File: src/rtl/seq_divider_if.sv
// Handshake and data bundle between the DIV control sequencer and the seq_divider core.
// The sequencer is the master: it drives start and the operands, and it reads back the status and result fields.
interface seq_divider_if #(
    parameter int WIDTH = 32
);
    logic                 start;
    logic [WIDTH-1:0]     dividend;
    logic [WIDTH-1:0]     divisor;
    logic                 busy;
    logic                 done;
    logic                 div_by_zero;
    logic [WIDTH-1:0]     quotient;
    logic [WIDTH-1:0]     remainder;
    logic [2*WIDTH-1:0]   z_out;

    modport master (
        output start, dividend, divisor,
        input  busy, done, div_by_zero, quotient, remainder, z_out
    );

    modport slave (
        input  start, dividend, divisor,
        output busy, done, div_by_zero, quotient, remainder, z_out
    );
endinterface

File: src/rtl/seq_divider.sv
// Multi-cycle signed restoring divider that produces the Z result {remainder, quotient} for DIV.
// Optional macro DIV_FAST_ZERO_EN finishes a zero-divisor request in one edge through the ZERO state.
module seq_divider #(
    parameter int WIDTH = 32
) (
    input logic         clk,
    input logic         clr,
    seq_divider_if.slave bus
);
    localparam int CW = $clog2(WIDTH) + 1;

`ifdef DIV_FAST_ZERO_EN
    typedef enum logic [1:0] {S_IDLE, S_CALC, S_FIX, S_ZERO} state_t;
`else
    typedef enum logic [1:0] {S_IDLE, S_CALC, S_FIX} state_t;
`endif

    state_t             r_state;
    logic [CW-1:0]      r_count;
    logic               r_signQ;
    logic               r_signR;
    logic [WIDTH-1:0]   r_dividendCap;
    logic [WIDTH-1:0]   r_divMag;
    logic [WIDTH-1:0]   r_a;
    logic [WIDTH-1:0]   r_p;
    logic               r_busy;
    logic               r_done;
    logic               r_divByZero;
    logic [WIDTH-1:0]   r_quotient;
    logic [WIDTH-1:0]   r_remainder;

    logic [WIDTH-1:0]   w_dividendMag;
    logic [WIDTH-1:0]   w_divisorMag;
    logic               w_divisorZero;
    logic [WIDTH:0]     w_pShift;
    logic               w_fits;
    logic [WIDTH-1:0]   w_diff;
    logic [WIDTH-1:0]   w_qFix;
    logic [WIDTH-1:0]   w_rFix;

    // 0x80000000 negates to itself, which is already the correct unsigned magnitude
    assign w_dividendMag = bus.dividend[WIDTH-1] ? ({WIDTH{1'b0}} - bus.dividend) : bus.dividend;
    assign w_divisorMag  = bus.divisor[WIDTH-1]  ? ({WIDTH{1'b0}} - bus.divisor)  : bus.divisor;
    assign w_divisorZero = (bus.divisor == {WIDTH{1'b0}});

    // The shifted partial remainder needs WIDTH+1 bits; when it fits, the difference is below the divisor
    assign w_pShift = {r_p, r_a[WIDTH-1]};
    assign w_fits   = (w_pShift >= {1'b0, r_divMag});
    assign w_diff   = w_pShift[WIDTH-1:0] - r_divMag;

    assign w_qFix = r_signQ ? ({WIDTH{1'b0}} - r_a) : r_a;
    assign w_rFix = r_signR ? ({WIDTH{1'b0}} - r_p) : r_p;

    assign bus.busy        = r_busy;
    assign bus.done        = r_done;
    assign bus.div_by_zero = r_divByZero;
    assign bus.quotient    = r_quotient;
    assign bus.remainder   = r_remainder;
    assign bus.z_out       = {r_remainder, r_quotient};

    always_ff @(posedge clk or negedge clr) begin
        if (!clr) begin
            r_state       <= S_IDLE;
            r_count       <= '0;
            r_signQ       <= 1'b0;
            r_signR       <= 1'b0;
            r_dividendCap <= '0;
            r_divMag      <= '0;
            r_a           <= '0;
            r_p           <= '0;
            r_busy        <= 1'b0;
            r_done        <= 1'b0;
            r_divByZero   <= 1'b0;
            r_quotient    <= '0;
            r_remainder   <= '0;
        end else begin
            r_done <= 1'b0;
            case (r_state)
                S_IDLE: begin
                    if (bus.start) begin
                        r_signQ       <= bus.dividend[WIDTH-1] ^ bus.divisor[WIDTH-1];
                        r_signR       <= bus.dividend[WIDTH-1];
                        r_dividendCap <= bus.dividend;
                        r_a           <= w_dividendMag;
                        r_divMag      <= w_divisorMag;
                        r_p           <= '0;
                        r_count       <= '0;
                        r_busy        <= 1'b1;
                        r_divByZero   <= 1'b0;
`ifdef DIV_FAST_ZERO_EN
                        r_state       <= w_divisorZero ? S_ZERO : S_CALC;
`else
                        r_state       <= S_CALC;
`endif
                    end
                end
                S_CALC: begin
                    r_p     <= w_fits ? w_diff : w_pShift[WIDTH-1:0];
                    r_a     <= {r_a[WIDTH-2:0], w_fits};
                    r_count <= r_count + 1'b1;
                    if (r_count == CW'(WIDTH - 1)) begin
                        r_state <= S_FIX;
                    end
                end
                S_FIX: begin
                    // A zero divisor runs the loop harmlessly; its result is overridden here
                    if (r_divMag == {WIDTH{1'b0}}) begin
                        r_quotient  <= {WIDTH{1'b1}};
                        r_remainder <= r_dividendCap;
                        r_divByZero <= 1'b1;
                    end else begin
                        r_quotient  <= w_qFix;
                        r_remainder <= w_rFix;
                    end
                    r_done  <= 1'b1;
                    r_busy  <= 1'b0;
                    r_state <= S_IDLE;
                end
`ifdef DIV_FAST_ZERO_EN
                S_ZERO: begin
                    r_quotient  <= {WIDTH{1'b1}};
                    r_remainder <= r_dividendCap;
                    r_divByZero <= 1'b1;
                    r_done      <= 1'b1;
                    r_busy      <= 1'b0;
                    r_state     <= S_IDLE;
                end
`endif
                default: begin
                    r_state <= S_IDLE;
                end
            endcase
        end
    end

    // Keeps the divisor-zero decode referenced when the fast path is compiled out
    logic w_unusedZero;
    assign w_unusedZero = w_divisorZero;

endmodule

File: src/flat_wrapper.sv
// flat-port wrapper written by rule: the top's interface ports become plain ports
module seq_divider_flat 
#(
    parameter int WIDTH = 32
)
  (clk, clr, bus_start, bus_dividend, bus_divisor, bus_busy, bus_done, bus_div_by_zero, bus_quotient, bus_remainder, bus_z_out);
  seq_divider_if #(.WIDTH(WIDTH)) bus_i ();
  input logic clk;
  input logic clr;
  input wire logic [$bits(bus_i.start)-1:0] bus_start;
  input wire logic [$bits(bus_i.dividend)-1:0] bus_dividend;
  input wire logic [$bits(bus_i.divisor)-1:0] bus_divisor;
  output wire logic [$bits(bus_i.busy)-1:0] bus_busy;
  output wire logic [$bits(bus_i.done)-1:0] bus_done;
  output wire logic [$bits(bus_i.div_by_zero)-1:0] bus_div_by_zero;
  output wire logic [$bits(bus_i.quotient)-1:0] bus_quotient;
  output wire logic [$bits(bus_i.remainder)-1:0] bus_remainder;
  output wire logic [$bits(bus_i.z_out)-1:0] bus_z_out;
  assign bus_i.start = bus_start;
  assign bus_i.dividend = bus_dividend;
  assign bus_i.divisor = bus_divisor;
  assign bus_busy = bus_i.busy;
  assign bus_done = bus_i.done;
  assign bus_div_by_zero = bus_i.div_by_zero;
  assign bus_quotient = bus_i.quotient;
  assign bus_remainder = bus_i.remainder;
  assign bus_z_out = bus_i.z_out;
  seq_divider #(.WIDTH(WIDTH)) u_core (.clk(clk), .clr(clr), .bus(bus_i));
endmodule
File: config.mk
export PLATFORM = ihp-sg13g2
export DESIGN_NAME = seq_divider_flat
export DESIGN_NICKNAME = d
export VERILOG_FILES = /design/src/rtl/seq_divider_if.sv /design/src/rtl/seq_divider.sv /design/src/flat_wrapper.sv
export SDC_FILE = /design/constraint.sdc
export NUM_CORES = 1
export LEC_CHECK = 0
export BUFFER_PORTS_ARGS = -buffer_cell sg13g2_buf_2
export CORE_MARGIN = 22
export CORE_UTILIZATION = 52
export CTS_BUF_LIST = sg13g2_buf_8
export DETAILED_ROUTE_END_ITERATION = 8
export PLACE_DENSITY = 0.74
export SLEW_MARGIN = 20
export SYNTH_ARGS = -nofsm -noshare
export SYNTH_HDL_FRONTEND = slang
export SYNTH_SLANG_ARGS = --single-unit
File: constraint.sdc
create_clock -name clk -period 5.1 [get_ports clk]
set_input_delay 0.51 -clock clk [delete_from_list [all_inputs] [get_ports clk]]
set_output_delay 0.51 -clock clk [all_outputs]
set_load 0.01 [all_outputs]
==> summary.md, run 1 <==
| Metric | Value |
|---|---|
| Synthesized Nets | about 1700 |
| GRT overflow | 0 |
| Leading post-synthesis cells by cell area | dfrbpq_1 (42%), o21ai_1 (8.0%), nand2_1 (6.4%), xnor2_1 (5.8%), buf_1 (5.6%) |
| Remaining antenna violation count | 0 |
| Arr. time, crit path | between 3 and 4 ns |
| Synth cell count leaders | o21ai_1 (212), nand2_1 (211), dfrbpq_1 (204) |
| Die H | approximately 260 microns |
| Synth warn | 1 |
| Post-DP HPWL | about 40000 microns |
| Residual DRC | 0 |
| CTS buffer count | 31 |
| Wire length per cell | ~27 microns |
| Cell taking the most area after synthesis | dfrbpq_1 |
| Largest net degree at the start of global routing | 9 |
| Seq cells post-synth | around 200 |
| Post-CTS setup repair buffer count | 0 |
| Final worst setup slack | between 2 and 2.5 ns |
| Share of cells above drive strength 1 | a little over an eighth |
| Clock buffer depth | 3 |
| Clk Tree Root Cell | buf_8 |
| CP startpoint | u_core.r_divMag[0] |
| Vias per Instance | 6.34 |
| R2r setup slk | around 2.2 ns |
| Reg2Reg Depth | 15 |
| Clock power frac | 12.1% |
| GPL Wtd Cong | between 0.5 and 0.6 |
| Int Pwr | about 4.8 mW |
| Initial DRT Pass Iterations | 4 |
| H-tree Lvls | 2 |
| Comb power frac | between 40% and 50% |
| Post-synthesis mux area share | ~2.3% |
| Unique cell type count in the Yosys netlist | 32 |
| Fin cells | roughly 1800 |
| Mapped cell area | ~24000 sq um |
| FF-to-FF End | u_core.r_p[10] |
| Cell with the most instances after synthesis | o21ai_1 |
| I/O Buffers | slightly below 200 |
| Tapcells | 0 |
| Final total power | slightly above 7 mW |
| Routed wl Metal4 | approximately 1300 microns |
| Leakage | ~1300 nW |
| Routed Metal3 length | 22500 microns |
| Setup TNS | 0 ns |
| Psw | around 2.4 mW |
| Syn_area_per_cell | between 10 and 15 sq um |
| WL final | ~50000 microns |
| Fin. Hold Viols | 0 |
| Final min period | slightly below 3 ns |
| Placed Cells incl. Taps | ~1800 |
| Initial antenna violation count | 0 |
| Unrepaired setup endpoints after global routing | no |
| Rows | 56 |
| Worst setup SP type | flop |
| Die width | 258 microns |
| CP endpoint | u_core.r_p[10] |
| Pre-CTS WS | 2.20 ns |
| Syn Inst Count | 1658 |
| Area after DPL | ~25000 sq um |
| Largest family of logic cells by synthesized area | simple AND/OR/NAND/NOR gates |
| Antenna Cells | 0 |
| Clk sinks | about 200 |
| Full die area | roughly 67000 sq um |
| Final net count | approximately 1900 |
| Top-area cell type share of the netlist area | 41.8% |
| Sequential fraction of the synthesis area | roughly two fifths |
| WL Metal2 | between 20000 and 30000 microns |
| Crit end category | flop |
| Initial Util | 52.8% |
| I/O pin total | a little under 200 |
| Sequential share of power | between 40 and 50% |
| Max-fanout violation count | 0 |
| Status | finished, final reports clean |
| RR Startpoint | u_core.r_divMag[0] |
| Setup violations, final | 0 |
| WP data required | approximately 5.3 ns |
| XOR/XNOR share of the synthesized area | approximately 11% |
| Post-synthesis compound-gate area fraction | 16.1% |
| Crit path kind | reg2reg |
| Max IR drop VDD | 9800 uV |
| Global Route Usage Sum | a little under a tenth |
| Hold crit path type | reg2reg |
| Clock Latency Late Sink | ~0.28 ns |
| Crit share post-route | a little under three fifths |
| CTS Hold Buffers Added | 0 |
| Area grow syn2layout | 8.28% |
| Final core occ | between 50% and 60% |
| Iteration-0 DRC Markers | ~670 |
| Slew HR | between 80% and 90% |
| Simple-gate share of the synthesized area | approximately a fifth |
| Fmax | around 0.35 GHz |
| Vias in the first global route | approximately 12000 |
| Slew Viols, Final | 0 |
| Max_cap viols | 0 |
| Switching Share | between 30% and 40% |
| Core area | 45300 sq um |
| Final hold slack | 0.288 ns |
| Synth Flop Type | dfrbpq_1 |
| CTS tree | done |
| Wire length of the first global-routing pass | between 70000 and 80000 microns |
| Skew final | roughly 0.014 ns |
| Post_cts resized | 0 |
| Slew @ Worst Pin | 0.400 ns |
| Design area | 25900 sq um |
| Clk slew on worst S/H paths | approximately 0.030 ns |
| Via count | 11500 |
| Highest net fanout along the worst path | 8 |
| Power Density | approximately 280 nW/um^2 |
## per-layer routing
metal	global-route usage [%]	part of all wire, %	up-vias
Metal1	-	-	5963
Metal2	23.6	52	5311
Metal3	15.3	46	267
Metal4	0.0726	2.7	3
Metal5	0	0.018	-
## kinds of logic (layout without fill, tap and decap cells)
group           Yosys count  in the layout
simple gates            549            549
compound gates          394            394
buf+inv                 298            460
flops                   204            204
xor+xnor                183            183
mux                      30             30
## critical path, stage by stage (launching register included)
cell and delay [ns]:
dfrbpq_1 0.25, nor2b_1 0.16, a221oi_1 0.09, a221oi_1 0.37
or4_1 0.21, a21oi_1 0.14, nor4_1 0.27, nor4_1 0.11
nor4_1 0.21, a21oi_1 0.16, buf_1 0.17, buf_1 0.17
buf_1 0.18, nand2_1 0.07, xor2_1 0.13, o21ai_1 0.07
## sequential cells by signal, summed over array words and instances (netlist names)
register and cells:
u_core.r_signQ 1, u_core.bus.div_by_zero 1, u_core.bus.done 1, u_core.bus.remainder 32, u_core.r_dividendCap 32, u_core.r_a 32, u_core.r_p 32, u_core.bus.busy 1
u_core.r_state 2, u_core.bus.quotient 32, u_core.r_divMag 32, u_core.r_count 6
## final cells by class
type	instances	area (sq um)
fill	2528	19400
inverter	91	495
multi-input combinational	1156	11800
sequential	204	9990
timing repair buffer	335	2790
clock inverter	1	10.9
clock buffer	33	778
## power groups by stage
stage | Combinational [mW] | Clock [mW] | Sequential (mW)
floorplan | 2.49 | 0 | 3.17
global placement | 2.83 | 0 | 3.43
detailed placement | 2.89 | 0 | 3.45
CTS | 2.90 | 0.882 | 3.43
global route | 3.25 | 0.941 | 3.49
finish | 2.93 | 0.879 | 3.43
## how the worst min path moves through the flow
| stage | depth (start not counted) | to | startpoint |
|---|---|---|---|
| after CTS | 2 | u_core.r_dividendCap[11] | u_core.r_dividendCap[11] |
| after detailed placement | 2 | u_core.r_dividendCap[11] | u_core.r_dividendCap[11] |
| final | 2 | u_core.r_dividendCap[5] | u_core.r_dividendCap[5] |
| after floorplan | 2 | u_core.r_dividendCap[11] | u_core.r_dividendCap[11] |
| after global placement | 2 | u_core.r_dividendCap[12] | u_core.r_dividendCap[12] |
| after global routing | 2 | u_core.r_dividendCap[12] | u_core.r_dividendCap[12] |
## layout by cell type (no fill, tap or decap), types with 3 or more instances in the layout
master / instances
o21ai_1: 212
nand2_1: 211
dfrbpq_1: 204
buf_2: 197
buf_1: 138
xnor2_1: 96
inv_1: 91
nor2_1: 89
a21oi_1: 88
xor2_1: 87
a22oi_1: 55
nand2b_1: 51
nor2b_1: 40
buf_8: 33
nor3_1: 30
mux2_1: 30
or2_1: 20
a221oi_1: 20
a21o_1: 19
nand3_1: 19
nor4_1: 18
nand4_1: 17
or3_1: 13
or4_1: 11
nor4_2: 8
and2_1: 8
nand3b_1: 6
and4_1: 3
(Power assumes the default switching activity.)
==> run 2, diff against run 1 <==
- PLACE_DENSITY: 0.74 -> 0.77
- clock period: 5.1 -> 2.4 ns (I/O delays scaled with it)
==> run 2 against run 1 <==
Net effect: sequential cell count stayed put; count of clock-buffer cells in the layout is 1 higher; clock skew is 0.0023 ns lower; setup slack worse by 2.0 ns; register-to-register slack got worse by 2.0 ns; critical path depth is 3 lower; largest power group unchanged; sequential power is 110% higher; highest routed layer unchanged.
==> summary.md, run 2 (synthesis gave the netlist of run 1 again) <==
| Metric | Value |
|---|---|
| Hold crit path type | in2reg (was reg2reg) |
| Wire length per cell | 27.6 microns (was 27.1 microns) |
| Largest net degree at the start of global routing | 9 (unchanged) |
| Rows | 56 (unchanged) |
| Clock power frac | 12.1% (about the same) |
| Remaining antenna violation count | 0 (unchanged) |
| Arr. time, crit path | 2.38 ns (was 3.04 ns) |
| Final hold slack | 0.178 ns (was 0.288 ns) |
| Sequential share of power | 46.0% (was 47.4%) |
| WL final | 51800 microns (was 49400 microns) |
| Comb power frac | 41.9% (was 40.4%) |
| CP max stage delay | 0.27 ns (was 0.37 ns) |
| Area grow syn2layout | 10.4% (was 8.28%) |
| Antenna Cells | 0 (unchanged) |
| Most frequent cells in the layout | o21ai_1 (212), nand2_1 (211), buf_2 (206), dfrbpq_1 (204), buf_1 (180) (was o21ai_1 (212), nand2_1 (211), dfrbpq_1 (204), buf_2 (197), buf_1 (138)) |
| Slew @ Worst Pin | 0.420 ns (was 0.400 ns) |
| Max-fanout violation count | 0 (unchanged) |
| CTS tree | done (unchanged) |
| Critical path's most frequent cell | or4_1 |
| Initial Util | 52.8% (unchanged) |
| Routed Metal3 length | 23900 microns (was 22500 microns) |
| Max IR drop VDD | 23900 uV (was 9800 uV) |
| Routed wl Metal4 | 1800 microns (was 1330 microns) |
| Final min period | 2.24 ns (was 2.89 ns) |
| Iteration-0 DRC Markers | 689 (was 673) |
| Clock buffer depth | 3 (unchanged) |
| Int Pwr | 10.4 mW (was 4.79 mW) |
| WL Metal2 | 26100 microns (was 25500 microns) |
| Area after DPL | 25600 sq um (was 25100 sq um) |
| Worst-path cell chain | or4_1 > nor4_2 > nand3_1 > or3_1 > or4_1 > or4_1 > or4_1 > nor4_2 > nor2_1 > xnor2_1 > o21ai_1 > o21ai_1 (was nor2b_1 > a221oi_1 > a221oi_1 > or4_1 > a21oi_1 > nor4_1 > nor4_1 > nor4_1 > a21oi_1 > buf_1 > buf_1 > buf_1 > nand2_1 > xor2_1 > o21ai_1) |
| Fin. Hold Viols | 0 (unchanged) |
| CTS buffer count | 31 (unchanged) |
| # fillers | 2450 (was 2528) |
| CP Buf/Inv Count | 0 (was 3) |
| Clock Latency Late Sink | 0.28 ns (about the same) |
| Vias in the first global route | 11700 (was 11600) |
| Setup violations, final | 0 (unchanged) |
| Initial antenna violation count | 0 (unchanged) |
| Clk sinks | 204 (unchanged) |
| Fmax | 0.447 GHz (was 0.346 GHz) |
| Placed Cells incl. Taps | 1838 (was 1786) |
| Final total power | 15.7 mW (was 7.24 mW) |
| Die width | 258 microns (unchanged) |
| WP data required | 2.55 ns (was 5.25 ns) |
| Die H | 258 microns (unchanged) |
| I/O Buffers | 197 (unchanged) |
| Commonest non-fill, non-tap cell in the layout | o21ai_1 (unchanged) |
| CP top delay family | simple AND/OR/NAND/NOR gates (unchanged) |
| Area of the multi-input gates | 11800 sq um (about the same) |
| GRT overflow | 0 (unchanged) |
| Clk Tree Root Cell | buf_8 (unchanged) |
| Share of cells above drive strength 1 | 13.9% (was 13.3%) |
| CTS Hold Buffers Added | 0 (unchanged) |
| Clk slew on worst S/H paths | 0.04 ns (was 0.03 ns) |
| Post-DP HPWL | 42100 microns (was 40200 microns) |
| Wire length of the first global-routing pass | 78500 microns (was 76300 microns) |
| Residual DRC | 0 (unchanged) |
| Power Density | 594 nW/um^2 (was 280 nW/um^2) |
| Global Route Usage Sum | 9.89% (was 9.52%) |
| H-tree Lvls | 2 (unchanged) |
| Core area | 45300 sq um (unchanged) |
| Crit share post-route | 93.2% (was 56.7%) |
| GPL Wtd Cong | 0.535 (was 0.543) |
| Highest net fanout along the worst path | 5 (was 8) |
| Setup TNS | 0 ns (unchanged) |
| Skew final | 0.0118 ns (was 0.0141 ns) |
| Tapcells | 0 (unchanged) |
| Worst setup SP type | flop (unchanged) |
| Sequential Area | 9990 sq um (unchanged) |
| Via count | 11900 (was 11500) |
| Slew Viols, Final | 0 (unchanged) |
| Psw | 5.30 mW (was 2.44 mW) |
| Full die area | 66800 sq um (unchanged) |
| Design area | 26400 sq um (was 25900 sq um) |
| Max_cap viols | 0 (unchanged) |
| I/O pin total | 198 (unchanged) |
| Initial DRT Pass Iterations | 4 (unchanged) |
| Leakage | 1330 nW (was 1340 nW) |
| Status | finished, final reports clean (unchanged) |
| Switching Share | 33.8% (about the same) |
| Crit path kind | reg2reg (unchanged) |
| Final net count | 1941 (was 1886) |
| Fin cells | 1876 (was 1820) |
| Slowest-stage cell, CP | or4_1 (was a221oi_1) |
| Slew HR | 83.2% (was 84.0%) |
| R2r setup slk | 0.16 ns (was 2.21 ns) |
| Vias per Instance | 6.36 (was 6.34) |
| Crit end category | flop (unchanged) |
## run 2: cell count changes in the layout (fill, tap and decap cells not counted)
cell	change
inv_4	-1
buf_4	+1
inv_2	+1
a21oi_2	+3
nand2b_2	+1
buf_8	+4
buf_1	+42
buf_2	+9
a21oi_1	-3
nand2b_1	-1
## run 2: area by class of cell
type,instances,area share [%]
clock inverters,1,0.0206
multi-input cells,1156,44.9
flip-flops and latches,204,37.8
repair buffers,390,12.3
clock buffers,34,3.04
inverters,91,1.88
## run 2: worst reg2reg max path, stage by stage (launching register included)
cell	delay, ns
dfrbpq_1	0.22
or4_1	0.27
nor4_2	0.18
nand3_1	0.12
or3_1	0.19
or4_1	0.20
or4_1	0.23
or4_1	0.26
nor4_2	0.13
nor2_1	0.07
xnor2_1	0.10
o21ai_1	0.09
o21ai_1	0.05
## run 2: final timing paths
kind / startpoint / end / depth (start not counted)
min reg2reg: u_core.r_dividendCap[30] / u_core.r_dividendCap[30] / 2
max: u_core.r_a[2] / u_core.bus.quotient[30] / 12
min: bus_dividend[26] / u_core.r_dividendCap[26] / 2
min in group asynchronous: clr / u_core.r_p[1] / 2
max reg2reg: u_core.r_a[2] / u_core.bus.quotient[30] / 12
max in group asynchronous: clr / u_core.r_dividendCap[12] / 4
## run 2: stage by stage
stage                     util [%]  worst slack [ns]
after detailed placement      56.4           0.00562
after global placement        56.4            0.0741
final                         58.3             0.163
after CTS                     58.2            0.0405
after global routing          58.3           -0.0324
after floorplan                  -             0.167
## run 2: layer usage
layer | vias up | track usage [%] | share of wire [%]
Metal2 | 5542 | 24.1 | 50
Metal1 | 6083 | - | -
Metal4 | 2 | 0.310 | 3.5
Metal3 | 313 | 16.0 | 46
Metal5 | - | 0 | 0.058
## run 2: what timing repair did
| action | CTS | global route |
|---|---|---|
| endpoints found under the setup margin | 0 | 27 |
| setup buffers | 0 | 3 |
| resized for setup | 0 | 5 |
## run 2: power by group through the flow
stage | combinational (mW) | sequential [mW] | clock [mW]
2_1_floorplan | 5.29 | 6.74 | 0
3_3_place_gp | 6.26 | 7.20 | 0
3_5_place_dp | 6.46 | 7.24 | 0
4_1_cts | 6.48 | 7.21 | 1.90
5_1_grt | 7.27 | 7.33 | 2.02
6_report | 6.56 | 7.22 | 1.90
==> run 3, diff against run 2 <==
- SETUP_SLACK_MARGIN: unset -> 0.3
==> run 3 against run 2 <==
Net effect: via count rose by 1.8%; sequential cell count stayed put; clock power about the same; die area unchanged; first-iteration DRC count up 6.2%; clock skew rose by 0.0047 ns; non-clock buffer count is 37 higher; core utilization rose by 1.1 points; sequential power hardly changed; routed wire length fell by 0.56%; cell area grew 1.9%; largest cell class unchanged; largest power group unchanged.
==> summary.md, run 3 (synthesis gave the netlist of run 1 again) <==
| Metric | Value |
|---|---|
| Reg2Reg Depth | 16 (was 12) |
| Die H | 258 microns (unchanged) |
| Hold crit path type | in2reg (unchanged) |
| Wire length per cell | 26.9 microns (was 27.6 microns) |
| Slowest-stage cell, CP | a221oi_1 (was or4_1) |
| Residual DRC | 0 (unchanged) |
| Initial DRT Pass Iterations | 5 (was 4) |
| Crit end category | flop (unchanged) |
| Clk Tree Root Cell | buf_8 (unchanged) |
| Clk sinks | 204 (unchanged) |
| Power Density | 597 nW/um^2 (was 594 nW/um^2) |
| Hold path depth | 3 (was 2) |
| Worst setup SP type | flop (unchanged) |
| Slew Viols, Final | 0 (unchanged) |
| Worst-path cell chain | nor2b_2 > a221oi_1 > a221oi_1 > or4_1 > a21oi_2 > buf_2 > nor4_2 > buf_2 > nor4_2 > nor4_2 > buf_1 > a21o_2 > buf_8 > nor4_1 > o21ai_1 > nand3_1 (was or4_1 > nor4_2 > nand3_1 > or3_1 > or4_1 > or4_1 > or4_1 > nor4_2 > nor2_1 > xnor2_1 > o21ai_1 > o21ai_1) |
| Share of cells above drive strength 1 | 16.0% (was 13.9%) |
| RR Startpoint | u_core.r_divMag[0] (was u_core.r_a[2]) |
| CP startpoint | u_core.r_divMag[0] (was u_core.r_a[2]) |
| Setup TNS | 0 ns (unchanged) |
| Placed Cells incl. Taps | 1830 (was 1838) |
| CTS buffer count | 31 (unchanged) |
| Status | finished, final reports clean (unchanged) |
| Arr. time, crit path | 2.39 ns (was 2.38 ns) |
| GRT overflow | 0 (unchanged) |
| Fmax | 0.447 GHz (about the same) |
| H-tree Lvls | 2 (unchanged) |
| Final worst setup slack | 0.163 ns (about the same) |
| Leakage | 1300 nW (was 1330 nW) |
| CP endpoint | u_core.r_p[24] (was u_core.bus.quotient[30]) |
| WP depth | 16 (was 12) |
| Skew final | 0.0165 ns (was 0.0118 ns) |
| Clk slew on worst S/H paths | 0.04 ns (about the same) |
| Clock Latency Late Sink | 0.28 ns (about the same) |
| Most frequent cells in the layout | buf_2 (213), o21ai_1 (212), buf_1 (204), nand2_1 (200), dfrbpq_1 (196) (was o21ai_1 (212), nand2_1 (211), buf_2 (206), dfrbpq_1 (204), buf_1 (180)) |
| Unrepaired setup endpoints after global routing | yes |
| I/O Buffers | 197 (unchanged) |
| Highest net fanout along the worst path | 4 (was 5) |
| I/O pin total | 198 (unchanged) |
| GPL Wtd Cong | 0.533 (was 0.535) |
| Final min period | 2.24 ns (about the same) |
| Commonest non-fill, non-tap cell in the layout | buf_2 (was o21ai_1) |
| FF-to-FF End | u_core.r_p[24] (was u_core.bus.quotient[30]) |
| Global Route Usage Sum | 9.82% (was 9.89%) |
| Max IR drop VDD | 10700 uV (was 23900 uV) |
| Initial antenna violation count | 0 (unchanged) |
| WL final | 51500 microns (was 51800 microns) |
| Pre-CTS WS | 0.0135 ns (was 0.00562 ns) |
| Setup violations, final | 0 (unchanged) |
| CTS tree | done (unchanged) |
| Initial Util | 52.8% (unchanged) |
| Vias per Instance | 6.35 (was 6.36) |
| Tapcells | 0 (unchanged) |
| Rows | 56 (unchanged) |
| Vias in the first global route | 11800 (was 11700) |
| Fin. Hold Viols | 0 (unchanged) |
| Post-DP HPWL | 41100 microns (was 42100 microns) |
| Crit path kind | reg2reg (unchanged) |
| Slew HR | 85.2% (was 83.2%) |
| Final total power | 16.1 mW (was 15.7 mW) |
| CP top delay family | simple AND/OR/NAND/NOR gates (unchanged) |
| CTS Hold Buffers Added | 0 (unchanged) |
| Design area | 26900 sq um (was 26400 sq um) |
| Area after DPL | 25500 sq um (was 25600 sq um) |
| Antenna Cells | 0 (unchanged) |
| Area grow syn2layout | 12.5% (was 10.4%) |
| Core area | 45300 sq um (unchanged) |
| CP max stage delay | 0.23 ns (was 0.27 ns) |
| R2r setup slk | 0.16 ns (about the same) |
| Max-fanout violation count | 0 (unchanged) |
| Remaining antenna violation count | 0 (unchanged) |
| Full die area | 66800 sq um (unchanged) |
| WP data required | 2.55 ns (about the same) |
| CP Buf/Inv Count | 4 (was 0) |
| Clock buffer depth | 3 (unchanged) |
| Critical path's most frequent cell | nor4_2 (was or4_1) |
| Wire length of the first global-routing pass | 78700 microns (was 78500 microns) |
| Final net count | 1978 (was 1941) |
| Iteration-0 DRC Markers | 732 (was 689) |
| Largest net degree at the start of global routing | 9 (unchanged) |
| Slew @ Worst Pin | 0.372 ns (was 0.420 ns) |
| Fin cells | 1914 (was 1876) |
| Max_cap viols | 0 (unchanged) |
| Die width | 258 microns (unchanged) |
| Crit share post-route | 93.2% (about the same) |
| Via count | 12200 (was 11900) |
run 3: metal layers:
metal	vias to the layer above	track usage, %	routed length, microns
Metal3	437	15.8	23300
Metal4	0	0.152	2260
Metal1	6164	-	-
Metal5	-	0	0
Metal2	5553	24.3	26000
run 3: worst min-delay path, cell delays in order:
cell and delay (ns):
buf_2 0.06, xnor2_1 0.08, o21ai_1 0.05
run 3: what timing repair did:
action                     4_1_cts  5_1_grt
setup endpoints to repair       40       57
setup buffers                   13       35
gates resized for setup         13       41
pin swaps                       12       37
run 3: how the worst min path moves through the flow:
stage	start	end	slack, ns
CTS	bus_divisor[22]	u_core.r_divMag[22]	0.17
global placement	u_core.r_dividendCap[11]	u_core.r_dividendCap[11]	0.28
detailed placement	u_core.r_dividendCap[11]	u_core.r_dividendCap[11]	0.28
global route	bus_dividend[14]	u_core.r_dividendCap[14]	0.17
finish	bus_divisor[22]	u_core.r_divMag[22]	0.18
floorplan	u_core.r_dividendCap[11]	u_core.r_dividendCap[11]	0.26
run 3: power by group:
group	switching [mW]	internal, mW
combinational	3.80	3.20
clock	0.854	1.02
sequential	0.808	6.38
total	5.46	10.6
run 3: metrics by stage:
| step | utilization [%] | hold WS (ns) |
|---|---|---|
| after floorplan | - | 0.263 |
| after global placement | 56.2 | 0.275 |
| after detailed placement | 56.2 | 0.278 |
| after CTS | 58.4 | 0.169 |
| after global routing | 59.4 | 0.171 |
| final | 59.4 | 0.182 |
run 3: area by class of cell:
cell class	count	area [sq um]
multi-input cells	1156	12000
flip-flops and latches	204	10000
repair buffers	427	3620
clock inverters	3	18.1
clock buffers	33	778
fillers	2449	18400
inverters	91	499
